$ cat src/rtl/pc_unit.sv
// pc_unit: program counter with next-PC arbitration and a circular return-address stack.
// The next-PC priority is trap > branch > ret > jump/call > sequential.
// A trap is taken even while the pipeline is stalled.
// The return-address stack (RAS) overwrites its oldest entry when a push finds it full.
// Popping an empty RAS falls back to the sequential PC.
// Both of those RAS cases raise sticky flags that only reset clears.
module pc_unit #(
  parameter int unsigned        WIDTH     = 19,
  parameter logic [WIDTH-1:0]   RESET_VEC = '0,
  parameter logic [WIDTH-1:0]   TRAP_VEC  = 19'h7FF00,
  parameter int unsigned        STEP      = 1,
  parameter int unsigned        RAS_DEPTH = 4
) (
  input  logic             clk,
  input  logic             reset,
  input  logic             pcwrite,
  input  logic             branch_taken,
  input  logic [WIDTH-1:0] branch_target,
  input  logic             jump,
  input  logic [WIDTH-1:0] jump_target,
  input  logic             call,
  input  logic             ret,
  input  logic             trap,
  output logic [WIDTH-1:0] pc,
  output logic             redirect,
  output logic             ras_empty,
  output logic             ras_full,
  output logic             ras_ovf,
  output logic             ras_unf
);

  localparam int unsigned PTR_W = (RAS_DEPTH > 1) ? $clog2(RAS_DEPTH) : 1;
  localparam int unsigned CNT_W = $clog2(RAS_DEPTH + 1);
  localparam logic [PTR_W-1:0] PTR_LAST = PTR_W'(RAS_DEPTH - 1);
  localparam logic [CNT_W-1:0] CNT_FULL = CNT_W'(RAS_DEPTH);

  logic [WIDTH-1:0] pc_q, pc_d;
  logic             redirect_q, redirect_d;
  logic [PTR_W-1:0] top_q, top_d;
  logic [CNT_W-1:0] cnt_q, cnt_d;
  logic             ovf_q, ovf_d;
  logic             unf_q, unf_d;
  logic [WIDTH-1:0] ras_mem_q [RAS_DEPTH];
  logic [WIDTH-1:0] ras_mem_d [RAS_DEPTH];

  logic [WIDTH-1:0] pc_seq;
  logic [PTR_W-1:0] top_next;
  logic [PTR_W-1:0] top_prev;
  logic             is_empty;
  logic             is_full;

  assign pc_seq   = pc_q + WIDTH'(STEP);
  assign top_next = (top_q == PTR_LAST) ? '0 : top_q + 1'b1;
  assign top_prev = (top_q == '0) ? PTR_LAST : top_q - 1'b1;
  assign is_empty = (cnt_q == '0);
  assign is_full  = (cnt_q == CNT_FULL);

  // Next-PC arbitration and the RAS push/pop/flag updates that go with the winner.
  always_comb begin
    pc_d       = pc_q;
    redirect_d = 1'b0;
    top_d      = top_q;
    cnt_d      = cnt_q;
    ovf_d      = ovf_q;
    unf_d      = unf_q;
    ras_mem_d  = ras_mem_q;

    if (trap) begin
      pc_d       = TRAP_VEC;
      redirect_d = 1'b1;
    end else if (pcwrite) begin
      if (branch_taken) begin
        pc_d       = branch_target;
        redirect_d = 1'b1;
      end else if (ret) begin
        if (!is_empty) begin
          pc_d       = ras_mem_q[top_q];
          top_d      = top_prev;
          cnt_d      = cnt_q - 1'b1;
          redirect_d = 1'b1;
        end else begin
          // Empty-stack return degrades to a plain sequential step.
          pc_d  = pc_seq;
          unf_d = 1'b1;
        end
      end else if (jump) begin
        pc_d       = jump_target;
        redirect_d = 1'b1;
        if (call) begin
          // When full, top_next lands on the oldest entry, so it is overwritten.
          ras_mem_d[top_next] = pc_seq;
          top_d               = top_next;
          if (is_full) begin
            ovf_d = 1'b1;
          end else begin
            cnt_d = cnt_q + 1'b1;
          end
        end
      end else begin
        pc_d = pc_seq;
      end
    end
  end

  // Control state: PC, redirect, RAS pointer/count and sticky flags, async-cleared.
  always_ff @(posedge clk or negedge reset) begin
    if (!reset) begin
      pc_q       <= RESET_VEC;
      redirect_q <= 1'b0;
      top_q      <= '0;
      cnt_q      <= '0;
      ovf_q      <= 1'b0;
      unf_q      <= 1'b0;
    end else begin
      pc_q       <= pc_d;
      redirect_q <= redirect_d;
      top_q      <= top_d;
      cnt_q      <= cnt_d;
      ovf_q      <= ovf_d;
      unf_q      <= unf_d;
    end
  end

  // RAS storage has no reset; valid entries are tracked by the count alone.
  always_ff @(posedge clk) begin
    ras_mem_q <= ras_mem_d;
  end

  assign pc        = pc_q;
  assign redirect  = redirect_q;
  assign ras_empty = is_empty;
  assign ras_full  = is_full;
  assign ras_ovf   = ovf_q;
  assign ras_unf   = unf_q;

endmodule

$ cat config.mk
export PLATFORM = ihp-sg13g2
export DESIGN_NAME = pc_unit
export DESIGN_NICKNAME = d
export VERILOG_FILES = /design/src/rtl/pc_unit.sv
export SDC_FILE = /design/constraint.sdc
export NUM_CORES = 1
export LEC_CHECK = 0
export ABC_AREA = 1
export BUFFER_PORTS_ARGS = -buffer_cell sg13g2_buf_2
export CAP_MARGIN = 25
export CORE_ASPECT_RATIO = 2
export CORE_MARGIN = 20
export CORE_UTILIZATION = 35
export CTS_CLUSTER_DIAMETER = 200
export DETAILED_ROUTE_END_ITERATION = 6
export PLACE_DENSITY = 0.53
export SYNTH_ARGS = -nofsm -noshare
export SYNTH_HDL_FRONTEND = slang
export SYNTH_SLANG_ARGS = --single-unit
export TNS_END_PERCENT = 100
$ cat constraint.sdc
create_clock -name clk -period 2.35 [get_ports clk]
set_input_delay 0.1175 -clock clk [delete_from_list [all_inputs] [get_ports clk]]
set_output_delay 0.1175 -clock clk [all_outputs]
set_load 0.01 [all_outputs]
After elaboration in Yosys (flattened, before gate mapping)

Index checks and enable logic that the tools add are counted.

Equality and inequality tests: 4
Muxes and demuxes: 29
Reductions and logical operators: 11
Magnitude comparators: 3
Add/sub/neg operators: 5
Bitwise gates (word level): 5

Operators by type and width:

| operator                                                                      | count |
|---|---|
| 19-bit 2-to-1 mux                                                             | 9 |
| 76-bit bitwise mux                                                            | 1 |
| 19-bit binary-select mux with 2-bit select                                    | 1 |
| 19-bit demux with 2-bit select                                                | 1 |
| 19-bit by 1-bit adder with 19-bit output (second input constant)              | 1 |
| 3-bit 2-to-1 mux                                                              | 5 |
| 7-bit AND reduction                                                           | 2 |
| 2-bit 2-to-1 mux                                                              | 6 |
| 6-bit AND reduction                                                           | 2 |
| 3-bit >= comparator (second input constant)                                   | 2 |
| 1-bit 2-to-1 mux                                                              | 6 |
| 2-bit inverter with 3-bit output                                              | 2 |
| 2-bit nonzero test                                                            | 3 |
| 5-bit AND reduction                                                           | 1 |
| 2-bit != test (second input constant)                                         | 2 |
| 3-bit by 1-bit adder with 3-bit output (second input constant)                | 1 |
| 3-bit == test (second input constant)                                         | 1 |
| 3-bit zero test                                                               | 1 |
| 3-bit by 1-bit less-than comparator with 1-bit output (second input constant) | 1 |
| 1-bit inverter                                                                | 3 |
| 3-bit by 1-bit subtractor with 3-bit output (second input constant)           | 1 |
| 2-bit by 1-bit adder with 2-bit output (second input constant)                | 1 |
| 2-bit == test (second input constant)                                         | 1 |
| 2-bit zero test                                                               | 1 |
| 2 further kinds                                                               | 2 |

Register bits: 103
Output and inout bits: 24
Input bits: 46
Logic and storage cells: 67

Longest topological paths before layout

Gate-level depths: netlist (run 1).

Word-level depth: 9
Gate-level depth with buffers: 16
Mapped depth without buffers: 15

Least setup slack after synthesis (run 1)

No wires, ideal clock.

Kind: flip-flop to flip-flop
From: register pc_q[0] (netlist: pc[0])
To: register pc_q[17] (netlist: pc[17])
Cell stages (with the launch flop): 14
Arrival time: 1.671 ns
Period minus slack after synthesis: 1.794 ns
Setup time: 0.123 ns
Path buffers: 1
Data required time: 2.227 ns
Setup slack: 0.556 ns
Cell sequence: dfrbpq_1 buf_8 nand2_2 nor3_2 nand4_1 nor3_2 nand3_1 nor3_2 nand3_1 nor3_2 xnor2_1 o21ai_1 nand2_1 a21oi_1

Longest elaborated chain between the ends: 6
Elaborated cells on any way between the ends: 7
Those cells by class: add/sub: 1; mux: 6

RTL lines:

| item                                        | RTL line | source |
|---|---|---|
| from (decl)                                 | 37       | `logic [WIDTH-1:0] pc_q, pc_d;` |
| from (signal assigned)                      | 115      | `pc_q <= pc_d;` |
| 19-bit by 1-bit adder with 19-bit output *  | 52       | `assign pc_seq = pc_q + WIDTH'(STEP);` |
| 19-bit 2-to-1 mux, on equally long branches | 86, 76   |  |
| 19-bit 2-to-1 mux *                         | 75       | `end else if (ret) begin` |
| 19-bit 2-to-1 mux *                         | 72       | `if (branch_taken) begin` |
| 19-bit 2-to-1 mux *                         | 71       | `end else if (pcwrite) begin` |
| 19-bit 2-to-1 mux *                         | 68       | `if (trap) begin` |

Mark *: on every way between the ends. The rest lies on a longest branch, timed or not. The select of a mux whose other input is x is not followed.
A chain may end at the register's enable or synchronous reset.

Worst setup path in the final report (run 1)

From: register pc_q[1] (netlist: pc[1])
To: register pc_q[17] (netlist: pc[17])

The elaborated chain is that of the path after synthesis.

==> impl_results.md, run 1 <==
- Io pins: 70
- Vias per inst: 6.01
- Reg-to-reg setup timing slack: 0.27 ns
- Start point of the critical path: pc[1]
- Global Route Usage Sum: 7.42%
- Fraction of power spent switching nets: 23.8%
- Number of buffers inserted by hold repair at cts: 0
- Crit path capture type: register
- Type of the setup path with the least slack: register to register
- Count of endpoints failing setup in the final report: 0
- Pins over their fanout limit: 1
- Routability cong.: 0.561
- Number of placement rows: 59
- Part of the power in the clock network: 26.9%
- Number of flip-flops and latches in the synthesized netlist: 103
- Switching power total: 1.39 mW
- Tapcell count: 0
- Final non-filler cell total: 743
- Post_cts resized: 0
- Final slew viol count: 0
- Synth-to-Final Area Change: 22.7%
- Unique cell type count in the Yosys netlist: 22
- Master cell of the clock root buffer: sg13g2_buf_8
- Average footprint of a synthesized cell: 16.4 um2
- Total number of H-tree levels: 4
- Source of the worst hold timing path: branch_target[13]
- Headroom to the max-slew limit: 83.9%
- Cells after DPL: 717
- Violated checks: max-fanout violations
- Total congestion overflow after global routing: 0
- Fraction of power consumed by sequential logic: 55.4%
- Width of the chip: 154 um
- Post-CTS setup buffers: 0
- Total Neg Setup Slack: 0 ns
- Final worst path period need: 2.08 ns
- Count of nets left with antenna violations after detail routing: 0
- Clock tree from TritonCTS: done
- Final HPWL DP: 18.1 mm
- Min-delay worst type: input pin to register
- Share of the synthesized area in the top cell type: 55.2%
- Sequential-to-total area share from yosys stat: 55.2%
- Most frequent standard cell in the layout excluding fill and tap cells: sg13g2_dfrbpq_1
- Biggest fanout along the worst timing path: 5
- Status: finished with violations
- Wire length per cell: 29.8 um
- Post-detailed-route DRC marker count: 0
- Top area cells in the synthesized netlist: sg13g2_dfrbpq_1 55%, sg13g2_a21oi_1 8.2%, sg13g2_a22oi_1 6.6%
- Cell accounting for the most synthesized area: sg13g2_dfrbpq_1
- RR Startpoint: pc[1]
- Top library cells by usage in the layout, fill and taps aside: 103 x sg13g2_dfrbpq_1, 83 x sg13g2_a21oi_1, 81 x sg13g2_nor2_1
- Initial antenna violation count: 0
- Leakage power: 930 nW
- Number of buffers created by CTS: 17
- Detailed Routing Iterations Pass 1: 4
- Power per cell area: 520 nW/um2
- Clock Sinks: 103
- Global-route wire length before repair: 33.5 mm
- Number of input and output port buffers inserted: 69
- Endpoint required time on the critical path: 2.52 ns
- Post-synthesis cell area: 9140 um2
- Ant diodes: 0
- Final clock period utilization by the worst path: 88.4%
- Tightest Pin Transition: 0.405 ns
- Syn Inst Count: 558
- Hold Fails Final Rpt: 0
- Number of violations of the max-capacitance limit: 0
- Final worst hold slack: 0.0451 ns
- Internal power of the cells: 4.45 mW
- Ratio of cells with drive above 1 in the final layout: 12.7%
- Vias after detailed routing: 4,465
- Starting DRT DRC Count: 287
- Largest net degree at the start of global routing: 17
- Overall die area: 41,400 um2
- Unrepaired setup endpoints after global routing: no
- Final core area utilization: 44.2%
- Worst clock skew: 0.00557 ns
- Worst vdd rail ir drop: 4.78 mV
- Final wirelength: 22.1 mm
- Die Height: 269 um
- Signal arrival time at the worst endpoint: 2.25 ns
- Type of origin of the critical path: register
- Placeable core region: 25,400 um2
- Final nets: 782
- Starting utilization of the core area: 36.0%
- Yosys warns: 1
- Fmax: 481 MHz
- Part of the total power dissipated in combinational logic: 17.7%
- CTS clk-pin slew, worst paths: 0.03 ns
- Via count of the first global-routing pass: 4,541
- Maximum clock insertion buffer count: 2
- Clock insertion delay at the later pin of the skew report: 0.30 ns
[state kept, by name, indices dropped and copies added, names as in the netlist]
| register | flops |
|---|---|
| ras_mem_q | 76 |
| pc | 19 |
| cnt_q | 3 |
| top_q | 2 |
| ras_ovf | 1 |
| ras_unf | 1 |
| redirect | 1 |
[cell type report]
| type | count | area (um2) |
|---|---|---|
| tie | 76 | 552 |
| inverter | 38 | 207 |
| fill | 1595 | 14200 |
| clock buffer | 17 | 749 |
| sequential | 103 | 5050 |
| multi-input combinational | 382 | 3620 |
| clock inverter | 9 | 49.0 |
| timing repair buffer | 118 | 992 |
[cells in the mapped netlist, drive strengths merged]
cell type / n
a21o: 10
a21oi: 83
a221oi: 4
a22oi: 56
buf: 34
dfrbpq: 103
inv: 38
mux2: 12
nand2: 49
nand2b: 10
nand3: 18
nand4: 2
nor2: 81
nor2b: 3
nor3: 6
o21ai: 32
tiehi: 1
xnor2: 15
xor2: 1
[cells by family (layout without fill, tap and decap cells)]
family / after synthesis / after routing / share of synthesized area (%)
AO/OA/AOI/OAI: 185 / 185 / 20.1
XOR/XNOR: 16 / 16 / 2.54
buffers and inverters: 72 / 182 / 5.14
flip-flops: 103 / 103 / 55.2
multiplexers: 12 / 12 / 2.38
other: 1 / 76 / 0.0794
AND/OR/NAND/NOR: 169 / 169 / 14.6
[layer usage]
metal   share of wire, %  wire (um)  GRT usage (%)
Metal4               3.0        664         0.0545
Metal3                37       8240           9.80
Metal5                 0          0              0
Metal2                60      13200           21.2
[power by group through the flow]
stage	sequential, mW	combinational [mW]	clock, mW
after global routing	3.27	1.17	1.65
after detailed placement	3.26	1.04	0
after CTS	3.24	1.04	1.59
final	3.23	1.03	1.57
after global placement	3.24	1.02	0
after floorplan	3.21	0.644	0
[final timing paths]
check / depth (start not counted) / to
setup reg to reg: 12 / pc[17]
min in group asynchronous: 1 / pc[10]
hold reg to reg: 1 / ras_ovf
max in group asynchronous: 3 / cnt_q[0]
hold / removal: 3 / pc[13]
setup / recovery: 12 / pc[17]
[critical path, stage by stage (launching register included)]
cell,delay (ns)
sg13g2_dfrbpq_1,0.24
sg13g2_nand2_2,0.09
sg13g2_nor3_2,0.09
sg13g2_nand4_1,0.25
sg13g2_nor3_2,0.18
sg13g2_nand3_1,0.16
sg13g2_nor3_2,0.14
sg13g2_nand3_1,0.20
sg13g2_nor3_2,0.13
sg13g2_xnor2_1,0.19
sg13g2_o21ai_1,0.13
sg13g2_nand2_1,0.08
sg13g2_a21oi_1,0.07
[stage by stage]
stage                     power [mW]  area, um2  worst slack [ns]
final                           5.84      11200             0.272
after global routing            6.09      11200            0.0377
after CTS                       5.87      11200             0.248
after detailed placement        4.30      10400             0.270
after global placement          4.26      10400             0.385
after floorplan                 3.85       9690             0.556
Power figures use the tool's default switching activity.
==> inputs of run 2 (changes only) <==
--- a/config.mk
+++ b/config.mk
@@ -13,6 +13,7 @@
 export CORE_UTILIZATION = 35
 export CTS_CLUSTER_DIAMETER = 200
 export DETAILED_ROUTE_END_ITERATION = 6
+export MAX_ROUTING_LAYER = Metal4
 export PLACE_DENSITY = 0.53
 export SYNTH_ARGS = -nofsm -noshare
 export SYNTH_HDL_FRONTEND = slang
==> run 2 against run 1 <==
  * The run still ends with max-fanout violations unresolved
  * Combinational power is essentially flat
  * Via count grew 0.31%
  * Cell count is the same
  * Sequential power is essentially flat
  * Sequential share of layout area is the same
  * Routed wire length grew 0.10%
  * Largest cell class unchanged
  * Maximum frequency shrank 0.39%
  * Clock skew grew 0.0025 ns
==> impl_results.md, run 2 (synthesized netlist as in run 1, its figures left out) <==
- Status: finished with violations
- Violated checks: max-fanout violations
- Via count of the first global-routing pass: 4,580 (+0.86%)
- Type of the setup path with the least slack: register to register
- Final slew viol count: 0 (unchanged)
- Initial antenna violation count: 0 (unchanged)
- Part of the total power dissipated in combinational logic: 17.7% (about the same)
- Number of violations of the max-capacitance limit: 0 (unchanged)
- Final worst hold slack: 0.0422 ns (-0.00287 ns)
- Die Height: 269 um (unchanged)
- Final wirelength: 22.2 mm (+0.10%)
- Worst vdd rail ir drop: 4.81 mV (+0.67%)
- Top library cells by usage in the layout, fill and taps aside: 103 x sg13g2_dfrbpq_1, 83 x sg13g2_a21oi_1, 81 x sg13g2_nor2_1
- Clock insertion delay at the later pin of the skew report: 0.30 ns (about the same)
- Final clock period utilization by the worst path: 88.8% (+0.34 points)
- Starting DRT DRC Count: 257 (-10%)
- Min-Delay Path Depth: 3 (unchanged)
- Flip-flop count of the largest register after layout: 76 (unchanged)
- Clock Sinks: 103 (unchanged)
- Master cell of the clock root buffer: sg13g2_buf_8
- Final nets: 782 (unchanged)
- Routability cong.: 0.701 (+25%)
- Wire length per cell: 29.8 um (+0.10%)
- Pre-CTS setup slack: 0.270 ns (unchanged)
- Tightest Pin Transition: 0.379 ns (-0.0251 ns)
- Vias per inst: 6.03 (+0.31%)
- Type of origin of the critical path: register
- Largest net degree at the start of global routing: 17 (unchanged)
- Final core area utilization: 44.2% (unchanged)
- Number of buffers created by CTS: 17 (unchanged)
- Leakage power: 930 nW (unchanged)
- Source of the worst hold timing path: branch_target[13]
- Worst-case hold path end point: pc[13]
- Vias after detailed routing: 4,479 (+0.31%)
- Post_cts resized: 0 (unchanged)
- Number of input and output port buffers inserted: 69 (unchanged)
- Hold Fails Final Rpt: 0 (unchanged)
- Part of the power in the clock network: 26.9% (about the same)
- Number of placement rows: 59 (unchanged)
- Global Route Usage Sum: 10.3% (+2.9 points)
- Post-DP Area: 10,400 um2 (unchanged)
- Final worst path period need: 2.09 ns (+0.00808 ns)
- Fraction of power consumed by sequential logic: 55.4% (about the same)
- Count of nets left with antenna violations after detail routing: 0 (unchanged)
- CTS clk-pin slew, worst paths: 0.03 ns (about the same)
- Synth-to-Final Area Change: 22.7% (unchanged)
- Pins over their fanout limit: 1 (unchanged)
- Count of filler cells inserted in the layout: 1,595 (unchanged)
- Switching power total: 1.39 mW (about the same)
- Power per cell area: 520 nW/um2 (about the same)
- Endpoint required time on the critical path: 2.53 ns (about the same)
- Width of the chip: 154 um (unchanged)
- Io pins: 70 (unchanged)
- Post-detailed-route DRC marker count: 0 (unchanged)
- Internal power of the cells: 4.45 mW (about the same)
- Maximum clock insertion buffer count: 2 (unchanged)
- Ratio of cells with drive above 1 in the final layout: 12.7% (unchanged)
- Signal arrival time at the worst endpoint: 2.26 ns (about the same)
- Total Neg Setup Slack: 0 ns (unchanged)
- RR Startpoint: pc[1]
- Count of endpoints failing setup in the final report: 0 (unchanged)
- Post-CTS setup buffers: 0 (unchanged)
- Min-delay worst type: input pin to register
- Starting utilization of the core area: 36.0% (unchanged)
- Total number of H-tree levels: 4 (unchanged)
- Global-route wire length before repair: 33.6 mm (+0.26%)
- Register with the highest flop count: ras_mem_q
- Crit path capture type: register
- Crit Reg-Reg Endpoint: pc[17]
- Fmax: 479 MHz (-0.39%)
- Overall die area: 41,400 um2 (unchanged)
- Placeable core region: 25,400 um2 (unchanged)
- Number of buffers inserted by hold repair at cts: 0 (unchanged)
- Clock tree from TritonCTS: done
- Biggest fanout along the worst timing path: 5 (unchanged)
- Final HPWL DP: 18.1 mm (unchanged)
- Detailed Routing Iterations Pass 1: 4 (unchanged)
- Fraction of power spent switching nets: 23.8% (about the same)
- Tapcell count: 0 (unchanged)
- Worst setup slack after layout: 0.264 ns (-0.00808 ns)
- Ant diodes: 0 (unchanged)
- Post-layout instance area: 11,200 um2 (unchanged)
- Headroom to the max-slew limit: 84.9% (+1.0 points)
- Worst clock skew: 0.00802 ns (+0.00245 ns)
- Unrepaired setup endpoints after global routing: no
- Reg-to-reg setup timing slack: 0.26 ns (about the same)
- R2R depth: 12 (unchanged)
- Most frequent standard cell in the layout excluding fill and tap cells: sg13g2_dfrbpq_1
- Total congestion overflow after global routing: 0 (unchanged)
run 2: cell counts in the layout (fill, tap and decap cells not counted):
Identical to the previous run, type by type.
run 2: final cells by class:
| class | count | area (um2) | share of cell area, % |
|---|---|---|---|
| Sequential cell | 103 | 5050 | 45.0 |
| Multi-Input combinational cell | 382 | 3620 | 32.3 |
| Timing Repair Buffer | 118 | 992 | 8.85 |
| Clock buffer | 17 | 749 | 6.68 |
| Tie cell | 76 | 552 | 4.92 |
| Inverter | 38 | 207 | 1.84 |
| Clock inverter | 9 | 49.0 | 0.437 |
run 2: through the flow:
step / total power [mW] / cells
floorplan: 3.85 / 633
global placement: 4.26 / 717
detailed placement: 4.30 / 717
CTS: 5.87 / 743
global route: 6.09 / 743
finish: 5.84 / 743
run 2: how the worst max path moves through the flow:
stage	startpoint	endpoint
floorplan	pc[0]	pc[17]
global placement	pc[1]	pc[17]
detailed placement	pc[1]	pc[17]
CTS	pc[1]	pc[17]
global route	pc[1]	pc[17]
finish	pc[1]	pc[17]
run 2: power by group through the flow:
stage / Sequential (mW) / Clock (mW) / Combinational [mW]
3_5_place_dp: 3.26 / 0 / 1.04
4_1_cts: 3.24 / 1.59 / 1.04
6_report: 3.23 / 1.57 / 1.03
3_3_place_gp: 3.24 / 0 / 1.02
2_1_floorplan: 3.21 / 0 / 0.644
5_1_grt: 3.27 / 1.65 / 1.17
run 2: per-layer routing:
layer | up-vias | wire (um) | GRT usage [%]
Metal4 | 0 | 812 | 0.0545
Metal5 | - | 0 | -
Metal1 | 2294 | - | -
Metal3 | 78 | 8310 | 9.78
Metal2 | 2107 | 13000 | 21.2
run 2: worst max-delay path, cell delays in order (launching register included):
cell and delay (ns):
sg13g2_dfrbpq_1 0.23, sg13g2_nand2_2 0.09, sg13g2_nor3_2 0.09, sg13g2_nand4_1 0.25, sg13g2_nor3_2 0.18, sg13g2_nand3_1 0.16
sg13g2_nor3_2 0.15, sg13g2_nand3_1 0.20, sg13g2_nor3_2 0.13, sg13g2_xnor2_1 0.19, sg13g2_o21ai_1 0.14, sg13g2_nand2_1 0.08
sg13g2_a21oi_1 0.07
